===== src/rtl/sha256_block_sequencer.sv =====
// ---------------------------------------------------------------------------
// sha256_block_sequencer
//
// Multi-block message controller that sits in front of the SHA-256 core.
// Message words arrive over a valid/ready stream and are collected into a
// 512-bit block. The core is started once per block, and each block's result
// becomes the IV of the next block. After the final block the digest is
// offered on a valid/ready output. Padding is done upstream.
//
// Optional feature macro: SHA256_SEQ_TIMEOUT_EN
//   When this macro is defined, the sequencer aborts a block if the core has
//   not completed within TIMEOUT_CYCLES cycles of WAIT. It pulses err_timeout
//   and discards the message. When the macro is undefined, err_timeout is tied
//   low and WAIT has no time limit.
//
// Parameters:
//   TIMEOUT_CYCLES  WAIT-cycle limit (used only with SHA256_SEQ_TIMEOUT_EN)
//   CNT_W           width of block_count
//
// Ports:
//   clk, reset        rising-edge clock; asynchronous active-low reset
//   s_word_valid/ready/s_word/s_last   message word stream
//                     (s_last is legal only on word 15)
//   core_start        one-cycle start pulse to the core
//   core_w            {W0..W15}, with W0 in [511:480]
//   core_iv           {H0..H7}, with H0 in [255:224]
//   core_result       core hash result
//   core_done         core done level
//   d_valid/d_ready/d_digest           final digest handshake
//   busy              low only while idle (LOAD with no words buffered)
//   block_count       blocks completed in the current message (saturating)
//   err_proto         one-cycle pulse when s_last is accepted early
//   err_timeout       one-cycle pulse when the core times out
// ---------------------------------------------------------------------------
module sha256_block_sequencer #(
  parameter int TIMEOUT_CYCLES = 255,
  parameter int CNT_W          = 16
) (
  input  logic             clk,
  input  logic             reset,
  input  logic             s_word_valid,
  output logic             s_word_ready,
  input  logic [31:0]      s_word,
  input  logic             s_last,
  output logic             core_start,
  output logic [511:0]     core_w,
  output logic [255:0]     core_iv,
  input  logic [255:0]     core_result,
  input  logic             core_done,
  output logic             d_valid,
  input  logic             d_ready,
  output logic [255:0]     d_digest,
  output logic             busy,
  output logic [CNT_W-1:0] block_count,
  output logic             err_proto,
  output logic             err_timeout
);

  localparam logic [255:0] H_INIT =
    256'h6a09e667_bb67ae85_3c6ef372_a54ff53a_510e527f_9b05688c_1f83d9ab_5be0cd19;

  typedef enum logic [1:0] {LOAD, START, WAIT, OUT} state_t;

  state_t       state, state_next;
  logic [3:0]   idx;
  logic [31:0]  word_buf [16];
  logic [255:0] iv;
  logic [255:0] hash;
  logic         last_blk;
  logic         done_q;
  logic         word_xfer;
  logic         proto_bad;
  logic         completion;
  logic         timeout_hit;

  assign word_xfer  = s_word_valid && s_word_ready;
  assign proto_bad  = word_xfer && s_last && (idx != 4'd15);
  // A completion is counted only on a rising edge of core_done. A done level
  // that is still high from the previous block is therefore ignored.
  assign completion = (state == WAIT) && core_done && !done_q;

  // Ready is gated by reset so that every handshake output reads 0 while
  // the sequencer is held in reset.
  assign s_word_ready = (state == LOAD) && reset;
  assign core_start   = (state == START);
  assign d_valid      = (state == OUT);
  assign busy         = !((state == LOAD) && (idx == 4'd0));
  assign core_iv      = iv;
  assign d_digest     = hash;

  always_comb begin
    core_w = '0;
    for (int i = 0; i < 16; i++) begin
      core_w[511 - 32*i -: 32] = word_buf[i];
    end
  end

`ifdef SHA256_SEQ_TIMEOUT_EN
  localparam int TW = ($clog2(TIMEOUT_CYCLES + 1) > 8) ? $clog2(TIMEOUT_CYCLES + 1) : 8;
  logic [TW-1:0] wait_cnt;

  // The counter is cleared in START, so it reads 0 on the first WAIT cycle.
  always_ff @(posedge clk or negedge reset) begin
    if (!reset) begin
      wait_cnt <= '0;
    end else if (state == START) begin
      wait_cnt <= '0;
    end else if (state == WAIT) begin
      wait_cnt <= wait_cnt + 1'b1;
    end
  end

  // A completion edge in the expiry cycle takes priority over the timeout.
  assign timeout_hit = (state == WAIT) && !completion &&
                       (wait_cnt == TW'(TIMEOUT_CYCLES - 1));

  always_ff @(posedge clk or negedge reset) begin
    if (!reset) begin
      err_timeout <= 1'b0;
    end else begin
      err_timeout <= timeout_hit;
    end
  end
`else
  assign timeout_hit = 1'b0;
  assign err_timeout = 1'b0;
`endif

  always_comb begin
    state_next = state;
    case (state)
      LOAD: begin
        if (word_xfer && !proto_bad && (idx == 4'd15)) state_next = START;
      end
      START: state_next = WAIT;
      WAIT: begin
        if (completion)       state_next = last_blk ? OUT : LOAD;
        else if (timeout_hit) state_next = LOAD;
      end
      OUT: begin
        if (d_ready) state_next = LOAD;
      end
      default: state_next = LOAD;
    endcase
  end

  always_ff @(posedge clk or negedge reset) begin
    if (!reset) begin
      state       <= LOAD;
      idx         <= 4'd0;
      iv          <= H_INIT;
      hash        <= '0;
      last_blk    <= 1'b0;
      done_q      <= 1'b0;
      block_count <= '0;
      err_proto   <= 1'b0;
      for (int i = 0; i < 16; i++) word_buf[i] <= '0;
    end else begin
      state     <= state_next;
      done_q    <= core_done;
      err_proto <= proto_bad;
      case (state)
        LOAD: begin
          if (word_xfer) begin
            word_buf[idx] <= s_word;
            if (proto_bad) begin
              idx         <= 4'd0;
              iv          <= H_INIT;
              block_count <= '0;
            end else begin
              // idx wraps from 15 back to 0 as the block is handed to the core.
              idx <= idx + 4'd1;
              if (idx == 4'd15) last_blk <= s_last;
            end
          end
        end
        WAIT: begin
          if (completion) begin
            hash <= core_result;
            if (block_count != {CNT_W{1'b1}}) block_count <= block_count + 1'b1;
            if (!last_blk) iv <= core_result;
          end else if (timeout_hit) begin
            iv          <= H_INIT;
            block_count <= '0;
          end
        end
        OUT: begin
          if (d_ready) begin
            iv          <= H_INIT;
            block_count <= '0;
          end
        end
        default: ;
      endcase
    end
  end

endmodule

===== config.mk =====
export PLATFORM = asap7
export DESIGN_NAME = sha256_block_sequencer
export DESIGN_NICKNAME = d
export VERILOG_FILES = /design/src/rtl/sha256_block_sequencer.sv
export SDC_FILE = /design/constraint.sdc
export NUM_CORES = 1
export LEC_CHECK = 0
export BUFFER_PORTS_ARGS = -buffer_cell BUFx3_ASAP7_75t_R
export CAP_MARGIN = 20
export CORE_MARGIN = 3
export CORE_UTILIZATION = 40
export CORNER = BC
export DETAILED_ROUTE_END_ITERATION = 8
export PLACE_DENSITY = 0.6
export SLEW_MARGIN = 20
export SYNTH_ARGS = -nofsm -noshare
export SYNTH_HDL_FRONTEND = slang
export SYNTH_SLANG_ARGS = --single-unit

===== constraint.sdc =====
# times in ps, capacitances in fF
create_clock -name clk -period 330 [get_ports clk]
set_clock_uncertainty 20 [all_clocks]
set_input_delay 49.5 -clock clk [delete_from_list [all_inputs] [get_ports clk]]
set_output_delay 49.5 -clock clk [all_outputs]
set_load 5 [all_outputs]

---- Word-level counts from Yosys, hierarchy flattened ----
Cells that the tools add are included.
storage, ports and cells
  register bits after elaboration ......... 1,049
  input port bits ......................... 294
  output and inout bits ................... 1,046
  logic and storage cells ................. 86
cells by class
  add/sub/neg operators ................... 2
  order comparisons ....................... 2
  equality and inequality tests ........... 13
  muxes and demuxes ....................... 21
  bitwise gates (word level) .............. 2
  reductions and logical operators ........ 22
operators by type and width
  kind                                                                      count
  256-bit two-way mux                                                       5
  256-bit case mux with 3 select lines                                      1
  512-bit bitwise mux                                                       1
  32-bit demux with 4-bit select                                            1
  16-bit two-way mux                                                        5
  16-bit case mux with 3 select lines                                       1
  32-bit two-way mux                                                        1
  16-bit by 1-bit adder with 16-bit output (second input constant)          1
  16-bit inequality test (second input constant)                            1
  6-bit AND reduction                                                       2
  1-bit logical AND                                                         10
  2-bit two-way mux                                                         4
  2-bit inequality test (second input constant)                             4
  2-bit case mux with 4 select lines                                        1
  2-bit by 1-bit inequality test with 1-bit output (second input constant)  3
  5-bit >= comparator (second input constant)                               1
  5-bit by 1-bit < comparator with 1-bit output (second input constant)     1
  4-bit NOT with 5-bit output                                               1
  4-bit by 1-bit adder with 4-bit output (second input constant)            1
  2-bit equality test (second input constant)                               2
  4-bit equality test (second input constant)                               1
  4-bit logical NOT                                                         1
  4-bit two-way mux                                                         1
  4-bit inequality test (second input constant)                             1
  8 further kinds                                                           11

---- Longest topological paths before layout ----
Gate-level depths: netlist (run 1).
  word-level depth ........................ 10
  depth in mapped cells ................... 9
  depth with buffers taken out ............ 5

---- Worst setup path before layout (run 1) ----
Ideal clock, no wire load.
  kind .................................... register to register
  from .................................... register block_count[0]
  to ...................................... register block_count[8]
  library setup time ...................... 15.0 ps
  arrival time ............................ 201.8 ps
  data required time ...................... 295.0 ps
  path slack .............................. 93.2 ps
  stages on the path, launching flop included .. 8
  path buffers ............................ 2
  clock period less this slack ............ 236.8 ps
  path through ............................ DFFASRHQNx1 -> OR5x1 -> OR3x1 -> BUFx3 -> NOR2x2 -> BUFx3 -> OR3x1 -> AO32x1
on the way
  word-level cells in the longest chain between the ends .. 4
  elaborated cells on any way between the ends .. 7
  classes of those cells .................. add/sub (1); eq/ne (2); mux (3); reduce/logical (1)
ends and longest elaborated chain
  item                                      line  source
  start: declaration                        54    output logic [CNT_W-1:0] block_count,
  start signal: assignment                  180   if (block_count != {CNT_W{1'b1}}) block_count <= block_count + 1'b1;
  16-bit by 1-bit adder with 16-bit output  180
  16-bit two-way mux                        180
  16-bit two-way mux                        178   if (completion) begin
  16-bit case mux with 3 select lines       162   case (state)
Parallel ways exist; a longest one is shown, timed or not. The select of a mux whose other input is x is not followed.
A chain may end at the register's enable or synchronous reset.

---- Worst setup path after layout (run 1) ----
  from .................................... input reset
  to ...................................... register iv[39] (netlist: core_iv[39])
on the way
  word-level cells in the longest chain between the ends .. 6
  elaborated cells on any way between the ends .. 7
  classes of those cells .................. eq/ne (2); reduce/logical (5)
ends and longest elaborated chain
  item                             line  source
  start: declaration               40    input logic reset,
  1-bit logical AND *              84    assign s_word_ready = (state == LOAD) && reset;
  1-bit logical AND *              76    assign word_xfer = s_word_valid && s_word_ready;
  1-bit logical AND (2 in a row)   77    assign proto_bad = word_xfer && s_last && (idx != 4'd15);
  2-bit inequality test (no line)  n/a
  6-bit AND reduction (no line) *  n/a
  end signal: assignment           181   if (!last_blk) iv <= core_result;
  end: declaration                 67    logic [255:0] iv;
Every way passes the cells marked *; elsewhere a longest branch is shown, timed or not.

==> results of run 1 <==
worst min-delay path by stage:
stage                 endpoint  cells past startpoint
2_1_floorplan       core_iv[0]                      0
3_3_place_gp   block_count[11]                      1
3_5_place_dp   block_count[11]                      1
4_1_cts           d_digest[59]                      6
5_1_grt           core_iv[196]                      6
6_report          core_iv[196]                      6
layer usage:
metal  routed length [um]  up-vias  global-route usage (%)
M7                     21        -                  0.0927
M6                     50        8                   0.216
M5                   2260       26                    6.79
M4                   5350     1048                    10.9
M3                  12200     5192                    27.2
M2                   7880    32400                    27.3
M1                      -    20400                       -
cell families after synthesis:
family          after synthesis
other cells                   2
compound gates             1123
buf+inv                    1363
simple gates               1058
flops                      1049
xor+xnor                      1
flip-flops by register name (all words and copies together), names as in the netlist:
name	flops
block_count	16
core_iv	256
core_w	512
d_digest	256
done_q	1
err_proto	1
idx	4
last_blk	1
state	2
through the flow:
| step | area (um2) | util (%) | power [uW] | setup WS, ps | instances |
|---|---|---|---|---|---|
| finish | 961 | 58.2 | 17400 | 1.05 | 8740 |
| global route | 961 | 58.2 | 17800 | -0.957 | 8740 |
| CTS | 959 | 58.0 | 17400 | 8.08 | 8730 |
| detailed placement | 829 | 50.2 | 13200 | 14.1 | 7178 |
| global placement | 829 | 50.2 | 13200 | 16.2 | 7178 |
| floorplan | 713 | - | 10600 | 93.2 | 5644 |
critical path, cell delays in order:
cell                 delay (ps)
BUFx2_ASAP7_75t_R            11
BUFx2_ASAP7_75t_R            12
BUFx2_ASAP7_75t_R            12
BUFx2_ASAP7_75t_R            12
BUFx2_ASAP7_75t_R            12
BUFx2_ASAP7_75t_R            13
BUFx12_ASAP7_75t_R           19
AND4x2_ASAP7_75t_R           33
BUFx2_ASAP7_75t_R            15
NAND3x1_ASAP7_75t_R          14
OA31x2_ASAP7_75t_R           37
BUFx12f_ASAP7_75t_R          21
OR3x1_ASAP7_75t_R            24
OA21x2_ASAP7_75t_R           16
timing repair:
item / in CTS / in global routing
setup buffers: 0 / 4
endpoints found under the hold margin: 1104 / 0
hold buffers: 1450 / 0
setup endpoints to repair: 0 / 78
gates resized for setup: 0 / 5
cell usage after synthesis, types with 2 or more instances:
cell type                instances  area share (%)
INVx1_ASAP7_75t_R             1057             6.9
DFFASRHQNx1_ASAP7_75t_R       1049              60
AO21x1_ASAP7_75t_R             871              11
NOR2x1_ASAP7_75t_R             681             8.9
OA21x2_ASAP7_75t_R             207             3.2
BUFx2_ASAP7_75t_R              181             2.0
OR3x1_ASAP7_75t_R              156             2.0
AND3x1_ASAP7_75t_R             142             1.9
BUFx3_ASAP7_75t_R               85             1.1
AND2x2_ASAP7_75t_R              47            0.62
BUFx6f_ASAP7_75t_R              24            0.52
AO21x2_ASAP7_75t_R              23            0.35
AO32x1_ASAP7_75t_R              14            0.24
BUFx12f_ASAP7_75t_R              8            0.31
BUFx4f_ASAP7_75t_R               8            0.14
NAND2x1_ASAP7_75t_R              8            0.10
OR4x1_ASAP7_75t_R                6           0.092
AND4x1_ASAP7_75t_R               5           0.077
OR2x2_ASAP7_75t_R                5           0.066
OAI21x1_ASAP7_75t_R              3           0.052
AND5x1_ASAP7_75t_R               2           0.035
AOI21x1_ASAP7_75t_R              2           0.035
NOR2x2_ASAP7_75t_R               2           0.044
OR5x1_ASAP7_75t_R                2           0.035
power by group:
part / internal [uW] / total, uW / switching, uW
Sequential: 5750 / 6500 / 752
Combinational: 3170 / 7160 / 3990
Clock: 1950 / 3710 / 1760
cell type report:
| type | count | area, um2 | area share (%) |
|---|---|---|---|
| Clock buffer | 88 | 22.5 | 2.34 |
| Clock inverter | 14 | 1.75 | 0.182 |
| Inverter | 1057 | 46.2 | 4.81 |
| Multi-Input combinational cell | 2182 | 196 | 20.4 |
| Sequential cell | 1049 | 398 | 41.4 |
| Tap cell | 376 | 11.0 | 1.14 |
| Tie cell | 1050 | 45.9 | 4.78 |
| Timing Repair Buffer | 2924 | 240 | 24.9 |
==> report_table.html, run 1 <==
<table>
<tr><th>Metric</th><th>Value</th></tr>
<tr><th colspan="2">Floorplan</th></tr>
<tr><td>Area of the die</td><td>2190 um2</td></tr>
<tr><td>Site Rows</td><td>150</td></tr>
<tr><td>Standard cell core area</td><td>1650 um2</td></tr>
<tr><td>Total I/O pin count</td><td>1340</td></tr>
<tr><td>Die height</td><td>approximately 47 um</td></tr>
<tr><td>Die span in x</td><td>between 40 and 50 um</td></tr>
<tr><td>Initial core utilization</td><td>40.4%</td></tr>
<tr><th colspan="2">Drt</th></tr>
<tr><td>Number of nets with antenna violations after detailed routing</td><td>0</td></tr>
<tr><td>Via density</td><td>6.75</td></tr>
<tr><td>Detailed-route wire length per cell</td><td>3.18 um</td></tr>
<tr><td>TritonRoute pass-1 iters</td><td>7</td></tr>
<tr><td>Count of unresolved DRC violations after routing</td><td>0</td></tr>
<tr><td>Vias after detailed routing</td><td>59000</td></tr>
<tr><td>Routed wire length</td><td>27800 um</td></tr>
<tr><td>Iter 0 DRT Violations</td><td>1527</td></tr>
<tr><th colspan="2">STA</th></tr>
<tr><td>Period utilization</td><td>99.7%</td></tr>
<tr><td>Final sum of negative setup slack</td><td>0 ps</td></tr>
<tr><td>Unrepaired setup endpoints after global routing</td><td>true</td></tr>
<tr><td>Highest attainable clock frequency</td><td>about 3000 MHz</td></tr>
<tr><td>Headroom to the max-slew limit</td><td>19.2%</td></tr>
<tr><td>Count of final hold-check violations</td><td>0</td></tr>
<tr><td>Final period demand of the worst path</td><td>329 ps</td></tr>
<tr><td>Final number of max-transition violations</td><td>0</td></tr>
<tr><td>Transition time at the pin with the least slew margin</td><td>around 260 ps</td></tr>
<tr><td>Total of endpoints with negative setup slack in the final report</td><td>0</td></tr>
<tr><td>Post-route worst hold slack</td><td>~7.4 ps</td></tr>
<tr><th colspan="2">Setup path</th></tr>
<tr><td>Data required time of the critical path</td><td>377 ps</td></tr>
<tr><td>Critical path endpoint</td><td>core_iv[39]</td></tr>
<tr><td>Worst setup path startpoint</td><td>reset</td></tr>
<tr><td>Max FO, Critical Path</td><td>50</td></tr>
<tr><td>Critical path start-end classification</td><td>in2reg</td></tr>
<tr><td>Critical path data arrival time</td><td>376 ps</td></tr>
<tr><td>Reg-to-reg startpoint</td><td>state[0]</td></tr>
<tr><td>Capturing element type of the critical path</td><td>flop</td></tr>
<tr><td>Launching element type of the critical path</td><td>primary input</td></tr>
<tr><td>Reg-to-reg slack, setup</td><td>9 ps</td></tr>
<tr><td>Depth of the worst register-to-register path</td><td>8</td></tr>
<tr><td>Crit Reg-Reg Endpoint</td><td>d_digest[79]</td></tr>
<tr><th colspan="2">Logic synthesis</th></tr>
<tr><td>Post-synthesis simple-gate area fraction</td><td>around 14%</td></tr>
<tr><td>Fraction of the mapped netlist area in compound gates</td><td>15.4%</td></tr>
<tr><td>Gate count after technology mapping</td><td>4596</td></tr>
<tr><td>Area of the mapped netlist</td><td>667 um2</td></tr>
<tr><td>Sequential fraction of the synthesis area</td><td>59.6%</td></tr>
<tr><td>Number of library cell types mapped by synthesis</td><td>32</td></tr>
<tr><td>Average footprint of a synthesized cell</td><td>approximately 0.15 um2</td></tr>
<tr><td>Yosys warning total</td><td>1</td></tr>
<tr><td>Combinational family with the most area after synthesis</td><td>compound AO/OA/AOI/OAI gates</td></tr>
<tr><td>Commonest register cell after synthesis</td><td>DFFASRHQNx1_ASAP7_75t_R</td></tr>
<tr><td>Register bit count reported by yosys</td><td>1049</td></tr>
<tr><td>Share of synthesized cell area in full adder, half adder and majority cells</td><td>0%</td></tr>
<tr><td>Xor and xnor area share after synthesis</td><td>0.0241%</td></tr>
<tr><td>Async set-reset flop share out of synthesis</td><td>100%</td></tr>
<tr><th colspan="2">Finish</th></tr>
<tr><td>Highest-count cells in the layout ignoring fill and taps</td><td>BUFx2_ASAP7_75t_R (1460), BUFx3_ASAP7_75t_R (1417), INVx1_ASAP7_75t_R (1057), DFFASRHQNx1_ASAP7_75t_R (1049), TIEHIx1_ASAP7_75t_R (1049)</td></tr>
<tr><td>Most frequent standard cell in the layout excluding fill and tap cells</td><td>BUFx2_ASAP7_75t_R</td></tr>
<tr><td>Number of inserted diodes</td><td>0</td></tr>
<tr><td>Proportion of layout cells with a drive suffix above 1</td><td>39.8%</td></tr>
<tr><td>Number of nets in the final layout</td><td>8613</td></tr>
<tr><td>Filler Cell Count</td><td>8616</td></tr>
<tr><td>Synthesis-to-layout area growth</td><td>44.1%</td></tr>
<tr><th colspan="2">Power</th></tr>
<tr><td>Power density normalized to cell area</td><td>18100 nW/um2</td></tr>
<tr><td>Maximum vdd drop</td><td>7.24 mV</td></tr>
<tr><td>Leakage</td><td>0.577 uW</td></tr>
<tr><th colspan="2">Placement</th></tr>
<tr><td>RePlAce Congestion</td><td>between 0.6 and 0.7</td></tr>
<tr><td>Number of buffer cells added on primary ports</td><td>1338</td></tr>
<tr><td>Detailed placer's ending HPWL</td><td>21200 um</td></tr>
<tr><th colspan="2">Clock tree</th></tr>
<tr><td>Reg clk slew, reported paths</td><td>17 ps</td></tr>
<tr><td>H-tree lvl count</td><td>2</td></tr>
<tr><td>Cell at the root of the clock tree</td><td>BUFx8_ASAP7_75t_R</td></tr>
<tr><td>Buffer levels on the longest clock path</td><td>3</td></tr>
<tr><td>Number of clock sinks</td><td>1049</td></tr>
<tr><td>Clock insertion delay at the later pin of the skew report</td><td>87 ps</td></tr>
<tr><td>Clock buffer count from CTS</td><td>55</td></tr>
<tr><td>Clock tree from TritonCTS</td><td>done</td></tr>
<tr><th colspan="2">Global route</th></tr>
<tr><td>Residual overflow from global routing</td><td>0</td></tr>
<tr><td>Overall Global Routing Usage</td><td>14.6%</td></tr>
<tr><td>Pin count of the biggest net entering global routing</td><td>134</td></tr>
<tr><td>First-pass GRT wire length</td><td>37900 um</td></tr>
<tr><td>Number of global-route vias before repair</td><td>between 50000 and 60000</td></tr>
<tr><th colspan="2">Worst hold path</th></tr>
<tr><td>Worst Hold Class</td><td>in2reg</td></tr>
<tr><td>Min-Delay Startpoint</td><td>core_result[196]</td></tr>
<tr><th colspan="2">Flow run</th></tr>
<tr><td>Number of max-cap violations</td><td>0</td></tr>
<tr><th colspan="2">Run status</th></tr>
<tr><td>Run status</td><td>complete, no violations</td></tr>
</table>
(Power assumes the default switching activity.)
==> run 2, diff against run 1 <==
HOLD_SLACK_MARGIN = 2.0   (was not set)
PLACE_DENSITY = not set   (was 0.6)
==> report_table.html, run 2 (same netlist as run 1, synthesis figures left out) <==
<table>
<tr><th>Metric</th><th>Value</th></tr>
<tr><th colspan="2">Run status</th></tr>
<tr><td>Run status</td><td>complete, but fails checks</td></tr>
<tr><td>Failing checks</td><td>slew limit, setup timing</td></tr>
<tr><th colspan="2">Setup path</th></tr>
<tr><td>Launching element type of the critical path</td><td>primary input</td></tr>
<tr><td>Critical path, cell by cell</td><td>BUFx2, BUFx2, BUFx2, BUFx2, BUFx2, BUFx2, BUFx12, BUFx3, BUFx6f</td></tr>
<tr><td>Critical path start-end classification</td><td>in2async</td></tr>
<tr><td>Capturing element type of the critical path</td><td>asynchronous set/reset pin</td></tr>
<tr><td>Top cell family by delay on the critical path</td><td>buffers and inverters</td></tr>
<tr><td>Crit Reg-Reg Endpoint</td><td>d_digest[68]</td></tr>
<tr><td>Reg-to-reg slack, setup</td><td>7 ps</td></tr>
<tr><td>Crit-path max cell delay</td><td>48 ps</td></tr>
<tr><td>Worst Path Buf+Inv</td><td>9</td></tr>
<tr><td>Data required time of the critical path</td><td>352 ps</td></tr>
<tr><td>Max FO, Critical Path</td><td>114</td></tr>
<tr><td>Reg-to-reg startpoint</td><td>state[0]</td></tr>
<tr><td>Dominant cell type by count on the critical path</td><td>BUFx2_ASAP7_75t_R</td></tr>
<tr><td>Depth of the worst register-to-register path</td><td>8</td></tr>
<tr><td>Critical path data arrival time</td><td>384 ps</td></tr>
<tr><td>Slowest-stage cell, CP</td><td>BUFx3_ASAP7_75t_R</td></tr>
<tr><th colspan="2">Finish</th></tr>
<tr><td>Number of nets in the final layout</td><td>a little under 9000</td></tr>
<tr><td>Most frequent standard cell in the layout excluding fill and tap cells</td><td>BUFx2_ASAP7_75t_R</td></tr>
<tr><td>Highest-count cells in the layout ignoring fill and taps</td><td>BUFx2_ASAP7_75t_R (1522), BUFx3_ASAP7_75t_R (1417), INVx1_ASAP7_75t_R (1057), DFFASRHQNx1_ASAP7_75t_R (1049), TIEHIx1_ASAP7_75t_R (1049)</td></tr>
<tr><td>Synthesis-to-layout area growth</td><td>44.8%</td></tr>
<tr><td>Max FFs per register</td><td>512</td></tr>
<tr><td>Final non-filler cell area</td><td>965 um2</td></tr>
<tr><td>Proportion of layout cells with a drive suffix above 1</td><td>40.2%</td></tr>
<tr><td>Core utilization of the finished layout</td><td>58.5%</td></tr>
<tr><td>Number of inserted diodes</td><td>0</td></tr>
<tr><th colspan="2">Drt</th></tr>
<tr><td>Routed length on M2</td><td>around 8000 um</td></tr>
<tr><td>Routed wire length</td><td>28000 um</td></tr>
<tr><td>Vias after detailed routing</td><td>~60000</td></tr>
<tr><td>Routed M3 length</td><td>around 12000 um</td></tr>
<tr><td>Number of nets with antenna violations after detailed routing</td><td>0</td></tr>
<tr><td>Total length of routed M4 wires</td><td>5420 um</td></tr>
<tr><td>TritonRoute pass-1 iters</td><td>4</td></tr>
<tr><td>Count of unresolved DRC violations after routing</td><td>0</td></tr>
<tr><td>Detailed-route wire length per cell</td><td>3.18 um</td></tr>
<tr><td>Iter 0 DRT Violations</td><td>approximately 1600</td></tr>
<tr><td>Via density</td><td>6.75</td></tr>
<tr><th colspan="2">Power</th></tr>
<tr><td>Power density normalized to cell area</td><td>between 15000 and 20000 nW/um2</td></tr>
<tr><td>Switching power</td><td>6510 uW</td></tr>
<tr><td>Total Power</td><td>17400 uW</td></tr>
<tr><td>Maximum vdd drop</td><td>roughly 7.3 mV</td></tr>
<tr><td>Share of total power in combinational logic</td><td>41.3%</td></tr>
<tr><td>Internal power of the cells</td><td>10900 uW</td></tr>
<tr><td>Leakage</td><td>0.579 uW</td></tr>
<tr><td>Clock power frac</td><td>21.4%</td></tr>
<tr><td>Reg power frac</td><td>37.4%</td></tr>
<tr><td>Sw Ratio</td><td>between 30% and 40%</td></tr>
<tr><th colspan="2">STA</th></tr>
<tr><td>Post-route worst hold slack</td><td>about 8.4 ps</td></tr>
<tr><td>Period utilization</td><td>110%</td></tr>
<tr><td>Unrepaired setup endpoints after global routing</td><td>false</td></tr>
<tr><td>Count of final hold-check violations</td><td>0</td></tr>
<tr><td>Final number of max-transition violations</td><td>48</td></tr>
<tr><td>Worst Slack Setup Final</td><td>-31.8 ps</td></tr>
<tr><td>Highest attainable clock frequency</td><td>approximately 2800 MHz</td></tr>
<tr><td>Headroom to the max-slew limit</td><td>-15.2%</td></tr>
<tr><td>Total of endpoints with negative setup slack in the final report</td><td>19</td></tr>
<tr><td>Transition time at the pin with the least slew margin</td><td>between 300 and 400 ps</td></tr>
<tr><td>Final sum of negative setup slack</td><td>-414 ps</td></tr>
<tr><td>Final period demand of the worst path</td><td>362 ps</td></tr>
<tr><th colspan="2">Clock tree</th></tr>
<tr><td>Clock tree from TritonCTS</td><td>done</td></tr>
<tr><td>Number of clock sinks</td><td>1049</td></tr>
<tr><td>Reg clk slew, reported paths</td><td>15 ps</td></tr>
<tr><td>H-tree lvl count</td><td>2</td></tr>
<tr><td>Clock buffer count from CTS</td><td>55</td></tr>
<tr><td>Clock insertion delay at the later pin of the skew report</td><td>approximately 87 ps</td></tr>
<tr><td>Cell at the root of the clock tree</td><td>BUFx8_ASAP7_75t_R</td></tr>
<tr><td>Buffer levels on the longest clock path</td><td>3</td></tr>
<tr><th colspan="2">Floorplan</th></tr>
<tr><td>Die span in x</td><td>46.8 um</td></tr>
<tr><td>Total I/O pin count</td><td>1340</td></tr>
<tr><td>Site Rows</td><td>150</td></tr>
<tr><td>Die height</td><td>between 40 and 50 um</td></tr>
<tr><td>Standard cell core area</td><td>1650 um2</td></tr>
<tr><td>Initial core utilization</td><td>40.4%</td></tr>
<tr><td>Area of the die</td><td>2190 um2</td></tr>
<tr><th colspan="2">Global route</th></tr>
<tr><td>Overall Global Routing Usage</td><td>14.6%</td></tr>
<tr><td>Number of global-route vias before repair</td><td>52000</td></tr>
<tr><td>Pin count of the biggest net entering global routing</td><td>134</td></tr>
<tr><td>First-pass GRT wire length</td><td>between 30000 and 40000 um</td></tr>
<tr><td>Residual overflow from global routing</td><td>0</td></tr>
<tr><th colspan="2">Placement</th></tr>
<tr><td>Detailed placer's ending HPWL</td><td>21200 um</td></tr>
<tr><td>RePlAce Congestion</td><td>0.624</td></tr>
<tr><td>Post-Place Cell Area</td><td>829 um2</td></tr>
<tr><td>Number of buffer cells added on primary ports</td><td>1338</td></tr>
<tr><th colspan="2">Flow run</th></tr>
<tr><td>Number of max-cap violations</td><td>0</td></tr>
<tr><th colspan="2">Worst hold path</th></tr>
<tr><td>Worst Hold Class</td><td>in2reg</td></tr>
<tr><td>Worst hold endpoint</td><td>core_w[123]</td></tr>
<tr><td>Min-Delay Startpoint</td><td>s_word[27]</td></tr>
<tr><td>Worst hold stages</td><td>4</td></tr>
</table>
run 2: changes by cell type in the layout (fill, tap and decap cells not counted):
cell,before,now
BUFx12f_ASAP7_75t_R,2,0
BUFx16f_ASAP7_75t_R,57,56
BUFx2_ASAP7_75t_R,1460,1522
BUFx6f_ASAP7_75t_R,46,49
run 2: timing repair:
item	4_1_cts	5_1_grt
setup buffers	0	5
hold endpoints to repair	1120	85
hold buffers	1458	54
setup endpoints to repair	0	95
gates resized for setup	0	2
run 2: worst max path at each step:
stage,from,slack [ps],endpoint,depth (start not counted)
global placement,reset,16,core_iv[112],8
floorplan,block_count[0],93,block_count[8],7
CTS,idx[1],8,busy,5
detailed placement,reset,14,core_iv[121],8
finish,reset,-32,core_iv[47],9
global route,reset,0.2,core_w[150],16
run 2: area by class of cell:
type                            count  area, um2
Clock inverter                     14       1.75
Tie cell                         1050       45.9
Inverter                         1057       46.2
Timing Repair Buffer             2986        244
Multi-Input combinational cell   2182        196
Fill cell                        8588        686
Sequential cell                  1049        398
Tap cell                          376       11.0
Clock buffer                       88       22.5
run 2: worst min-delay path, stage by stage:
cell	delay (ps)
BUFx2_ASAP7_75t_R	11
BUFx3_ASAP7_75t_R	12
BUFx2_ASAP7_75t_R	29
AO21x1_ASAP7_75t_R	24
run 2: power by group through the flow:
stage                     Clock, uW  Combinational (uW)  Sequential (uW)
after floorplan                   0                4070             6500
after CTS                      3720                7200             6500
after detailed placement          0                6640             6590
after global placement            0                6620             6590
final                          3710                7180             6500
after global routing           3850                7470             6550
run 2: metal layers:
metal  GRT usage, %  vias up  part of all wire (%)
M5             6.60       22                   7.9
M7                0        -                 0.014
M2             27.2    32500                    28
M4             11.0     1045                    19
M6            0.255       12                  0.19
M3             27.4     5285                    44
M1                -    20500                     -
run 2: metrics by stage:
step / cells / setup WS, ps
2_1_floorplan: 5644 / 93.2
3_3_place_gp: 7178 / 16.2
3_5_place_dp: 7178 / 14.1
4_1_cts: 8738 / 8.08
5_1_grt: 8802 / 0.220
6_report: 8802 / -31.8
==> run 3, diff against run 2 <==
CORE_UTILIZATION = 33   (was 40)
CTS_BUF_LIST = BUFx4_ASAP7_75t_R   (was not set)
PLACE_DENSITY = 0.65   (was not set)
==> report_table.html, run 3 (same netlist as run 1, synthesis figures left out) <==
<table>
<tr><th>Metric</th><th>Value</th></tr>
<tr><th colspan="2">Run status</th></tr>
<tr><td>Run status</td><td>complete, but fails checks</td></tr>
<tr><td>Failing checks</td><td>setup timing</td></tr>
<tr><th colspan="2">Drt</th></tr>
<tr><td>Vias after detailed routing</td><td>64700</td></tr>
<tr><td>TritonRoute pass-1 iters</td><td>4</td></tr>
<tr><td>Total length of routed M4 wires</td><td>6260 um</td></tr>
<tr><td>Via density</td><td>around 6.8</td></tr>
<tr><td>Routed wire length</td><td>29900 um</td></tr>
<tr><td>Routed M3 length</td><td>13000 um</td></tr>
<tr><td>Iter 0 DRT Violations</td><td>1810</td></tr>
<tr><td>Number of nets with antenna violations after detailed routing</td><td>0</td></tr>
<tr><td>Detailed-route wire length per cell</td><td>3.15 um</td></tr>
<tr><td>Routed length on M2</td><td>around 8300 um</td></tr>
<tr><td>Count of unresolved DRC violations after routing</td><td>0</td></tr>
<tr><th colspan="2">Setup path</th></tr>
<tr><td>Crit-path max cell delay</td><td>46 ps</td></tr>
<tr><td>Data required time of the critical path</td><td>396 ps</td></tr>
<tr><td>Slowest-stage cell, CP</td><td>DFFASRHQNx1_ASAP7_75t_R</td></tr>
<tr><td>Launching element type of the critical path</td><td>flop</td></tr>
<tr><td>Critical path start-end classification</td><td>reg2reg</td></tr>
<tr><td>Capturing element type of the critical path</td><td>flop</td></tr>
<tr><td>Max FO, Critical Path</td><td>95</td></tr>
<tr><td>Critical path data arrival time</td><td>415 ps</td></tr>
<tr><td>Critical path, cell by cell</td><td>BUFx6f, BUFx3, BUFx3, AND2x4, AND3x4, BUFx6f, NOR2x1, AO21x1, BUFx2</td></tr>
<tr><th colspan="2">Finish</th></tr>
<tr><td>Multi-input gate area</td><td>196 um2</td></tr>
<tr><td>Sequential cell area</td><td>398 um2</td></tr>
<tr><td>Final non-filler cell area</td><td>approximately 1000 um2</td></tr>
<tr><td>Proportion of layout cells with a drive suffix above 1</td><td>44.4%</td></tr>
<tr><td>Number of nets in the final layout</td><td>roughly 9200</td></tr>
<tr><td>Highest-count cells in the layout ignoring fill and taps</td><td>BUFx2_ASAP7_75t_R (1959), BUFx3_ASAP7_75t_R (1418), INVx1_ASAP7_75t_R (1057), DFFASRHQNx1_ASAP7_75t_R (1049), TIEHIx1_ASAP7_75t_R (1049)</td></tr>
<tr><td>Filler Cell Count</td><td>approximately 8800</td></tr>
<tr><td>Most frequent standard cell in the layout excluding fill and tap cells</td><td>BUFx2_ASAP7_75t_R</td></tr>
<tr><td>Core utilization of the finished layout</td><td>50.2%</td></tr>
<tr><td>Synthesis-to-layout area growth</td><td>50.4%</td></tr>
<tr><td>Max FFs per register</td><td>512</td></tr>
<tr><td>Number of inserted diodes</td><td>0</td></tr>
<tr><th colspan="2">Flow run</th></tr>
<tr><td>Number of max-cap violations</td><td>0</td></tr>
<tr><th colspan="2">STA</th></tr>
<tr><td>Count of final hold-check violations</td><td>0</td></tr>
<tr><td>Period utilization</td><td>106%</td></tr>
<tr><td>Unrepaired setup endpoints after global routing</td><td>false</td></tr>
<tr><td>Final number of max-transition violations</td><td>0</td></tr>
<tr><td>Headroom to the max-slew limit</td><td>14.0%</td></tr>
<tr><td>Total of endpoints with negative setup slack in the final report</td><td>28</td></tr>
<tr><td>Worst Slack Setup Final</td><td>-18.6 ps</td></tr>
<tr><td>Final period demand of the worst path</td><td>approximately 350 ps</td></tr>
<tr><td>Transition time at the pin with the least slew margin</td><td>275 ps</td></tr>
<tr><td>Highest attainable clock frequency</td><td>around 2900 MHz</td></tr>
<tr><th colspan="2">Power</th></tr>
<tr><td>Maximum vdd drop</td><td>approximately 5.8 mV</td></tr>
<tr><td>Leakage</td><td>0.589 uW</td></tr>
<tr><td>Power density normalized to cell area</td><td>17500 nW/um2</td></tr>
<tr><th colspan="2">Placement</th></tr>
<tr><td>Detailed placer's ending HPWL</td><td>20700 um</td></tr>
<tr><td>RePlAce Congestion</td><td>0.628</td></tr>
<tr><td>Number of buffer cells added on primary ports</td><td>1338</td></tr>
<tr><td>Post-Place Cell Area</td><td>a little over 800 um2</td></tr>
<tr><th colspan="2">Worst hold path</th></tr>
<tr><td>Worst Hold Class</td><td>in2reg</td></tr>
<tr><th colspan="2">Global route</th></tr>
<tr><td>Overall Global Routing Usage</td><td>about 13%</td></tr>
<tr><td>Most used routing layer in global routing</td><td>M2</td></tr>
<tr><td>Number of global-route vias before repair</td><td>54500</td></tr>
<tr><td>Global-route track usage on M4</td><td>between 8 and 9%</td></tr>
<tr><td>Residual overflow from global routing</td><td>0</td></tr>
<tr><td>Pin count of the biggest net entering global routing</td><td>134</td></tr>
<tr><td>First-pass GRT wire length</td><td>about 39000 um</td></tr>
<tr><td>GR Layer Usage M3</td><td>a little under a quarter</td></tr>
<tr><td>M2 GRT Util</td><td>roughly a quarter</td></tr>
<tr><th colspan="2">Clock tree</th></tr>
<tr><td>Reg clk slew, reported paths</td><td>14 ps</td></tr>
<tr><td>Clock insertion delay at the later pin of the skew report</td><td>102 ps</td></tr>
<tr><td>Cell at the root of the clock tree</td><td>BUFx4_ASAP7_75t_R</td></tr>
<tr><td>Clock tree from TritonCTS</td><td>done</td></tr>
<tr><td>Buffer levels on the longest clock path</td><td>3</td></tr>
<tr><td>Number of clock sinks</td><td>1049</td></tr>
<tr><td>Clock buffer count from CTS</td><td>181</td></tr>
<tr><td>H-tree lvl count</td><td>4</td></tr>
<tr><th colspan="2">Floorplan</th></tr>
<tr><td>Site Rows</td><td>165</td></tr>
<tr><td>Total I/O pin count</td><td>1340</td></tr>
<tr><td>Initial core utilization</td><td>33.4%</td></tr>
<tr><td>Die span in x</td><td>50.9 um</td></tr>
<tr><td>Standard cell core area</td><td>2000 um2</td></tr>
<tr><td>Die height</td><td>50.9 um</td></tr>
<tr><td>Area of the die</td><td>2600 um2</td></tr>
</table>
## run 3: changes by cell type in the layout (fill, tap and decap cells not counted), moves of 2 or more
cell / previous run / this run
BUFx4_ASAP7_75t_R: 0 / 270
INVx3_ASAP7_75t_R: 6 / 4
BUFx12_ASAP7_75t_R: 13 / 1
INVx4_ASAP7_75t_R: 3 / 6
BUFx8_ASAP7_75t_R: 15 / 0
INVx2_ASAP7_75t_R: 0 / 20
BUFx2_ASAP7_75t_R: 1522 / 1959
BUFx6f_ASAP7_75t_R: 49 / 43
BUFx16f_ASAP7_75t_R: 56 / 3
## run 3: timing repair
| item | CTS | global route |
|---|---|---|
| pin swaps | 1 | 1 |
| endpoints found under the setup margin | 1 | 25 |
| gates resized for setup | 9 | 3 |
| hold endpoints to repair | 1593 | 520 |
| setup buffers | 6 | 2 |
| hold buffers | 1505 | 454 |
## run 3: area by class of cell
| class | instances | share of cell area (%) |
|---|---|---|
| sequential | 1049 | 39.7 |
| timing repair buffer | 3426 | 27.4 |
| multi-input combinational | 2182 | 19.6 |
| inverter | 1057 | 4.61 |
| tie | 1050 | 4.58 |
| clock buffer | 270 | 2.75 |
| tap | 413 | 1.20 |
| clock inverter | 31 | 0.208 |
## run 3: critical path: cells and delay by family, from the launching register on
family	cells	cell delay, ps
buffers and inverters	5	91
and+or+nand+nor	3	79
DFF	1	46
AOI/OAI and AO/OA	1	18
## run 3: through the flow
step | hold WS, ps | cells | TNS, ps | setup slack (ps) | power, uW
2_1_floorplan | 3.71 | 5644 | 0 | 93.2 | 10600
3_3_place_gp | 21.7 | 7207 | 0 | 8.94 | 13200
3_5_place_dp | 22.6 | 7208 | 0 | 17.5 | 13200
4_1_cts | -61.5 | 9020 | 0 | 2.08 | 17400
5_1_grt | 1.53 | 9478 | 0 | 0.0386 | 18100
6_report | 13.6 | 9478 | -219 | -18.6 | 17600
## run 3: worst paths after layout
| kind | startpoint | to | slack, ps | cells past startpoint |
|---|---|---|---|---|
| setup / recovery | state[0] | d_digest[214] | -19 | 9 |
| max in group asynchronous | reset | core_iv[66] | 74 | 8 |
| setup reg to reg | state[0] | d_digest[214] | -19 | 9 |
| hold reg to reg | block_count[11] | block_count[11] | 23 | 1 |
| hold / removal | core_result[34] | core_iv[34] | 14 | 8 |
| min in group asynchronous | reset | d_digest[167] | 26 | 7 |
## run 3: layer usage
metal	vias up	part of all wire [%]
M2	34200	28
M4	1347	21
M5	24	7.4
M7	-	0.044
M6	6	0.16
M3	7369	44
M1	21700	-
## run 3: report_power, final
part | switching, uW | total (uW) | internal [uW]
sequential | 770 | 6520 | 5750
clock | 1850 | 3820 | 1960
combinational | 4020 | 7240 | 3220
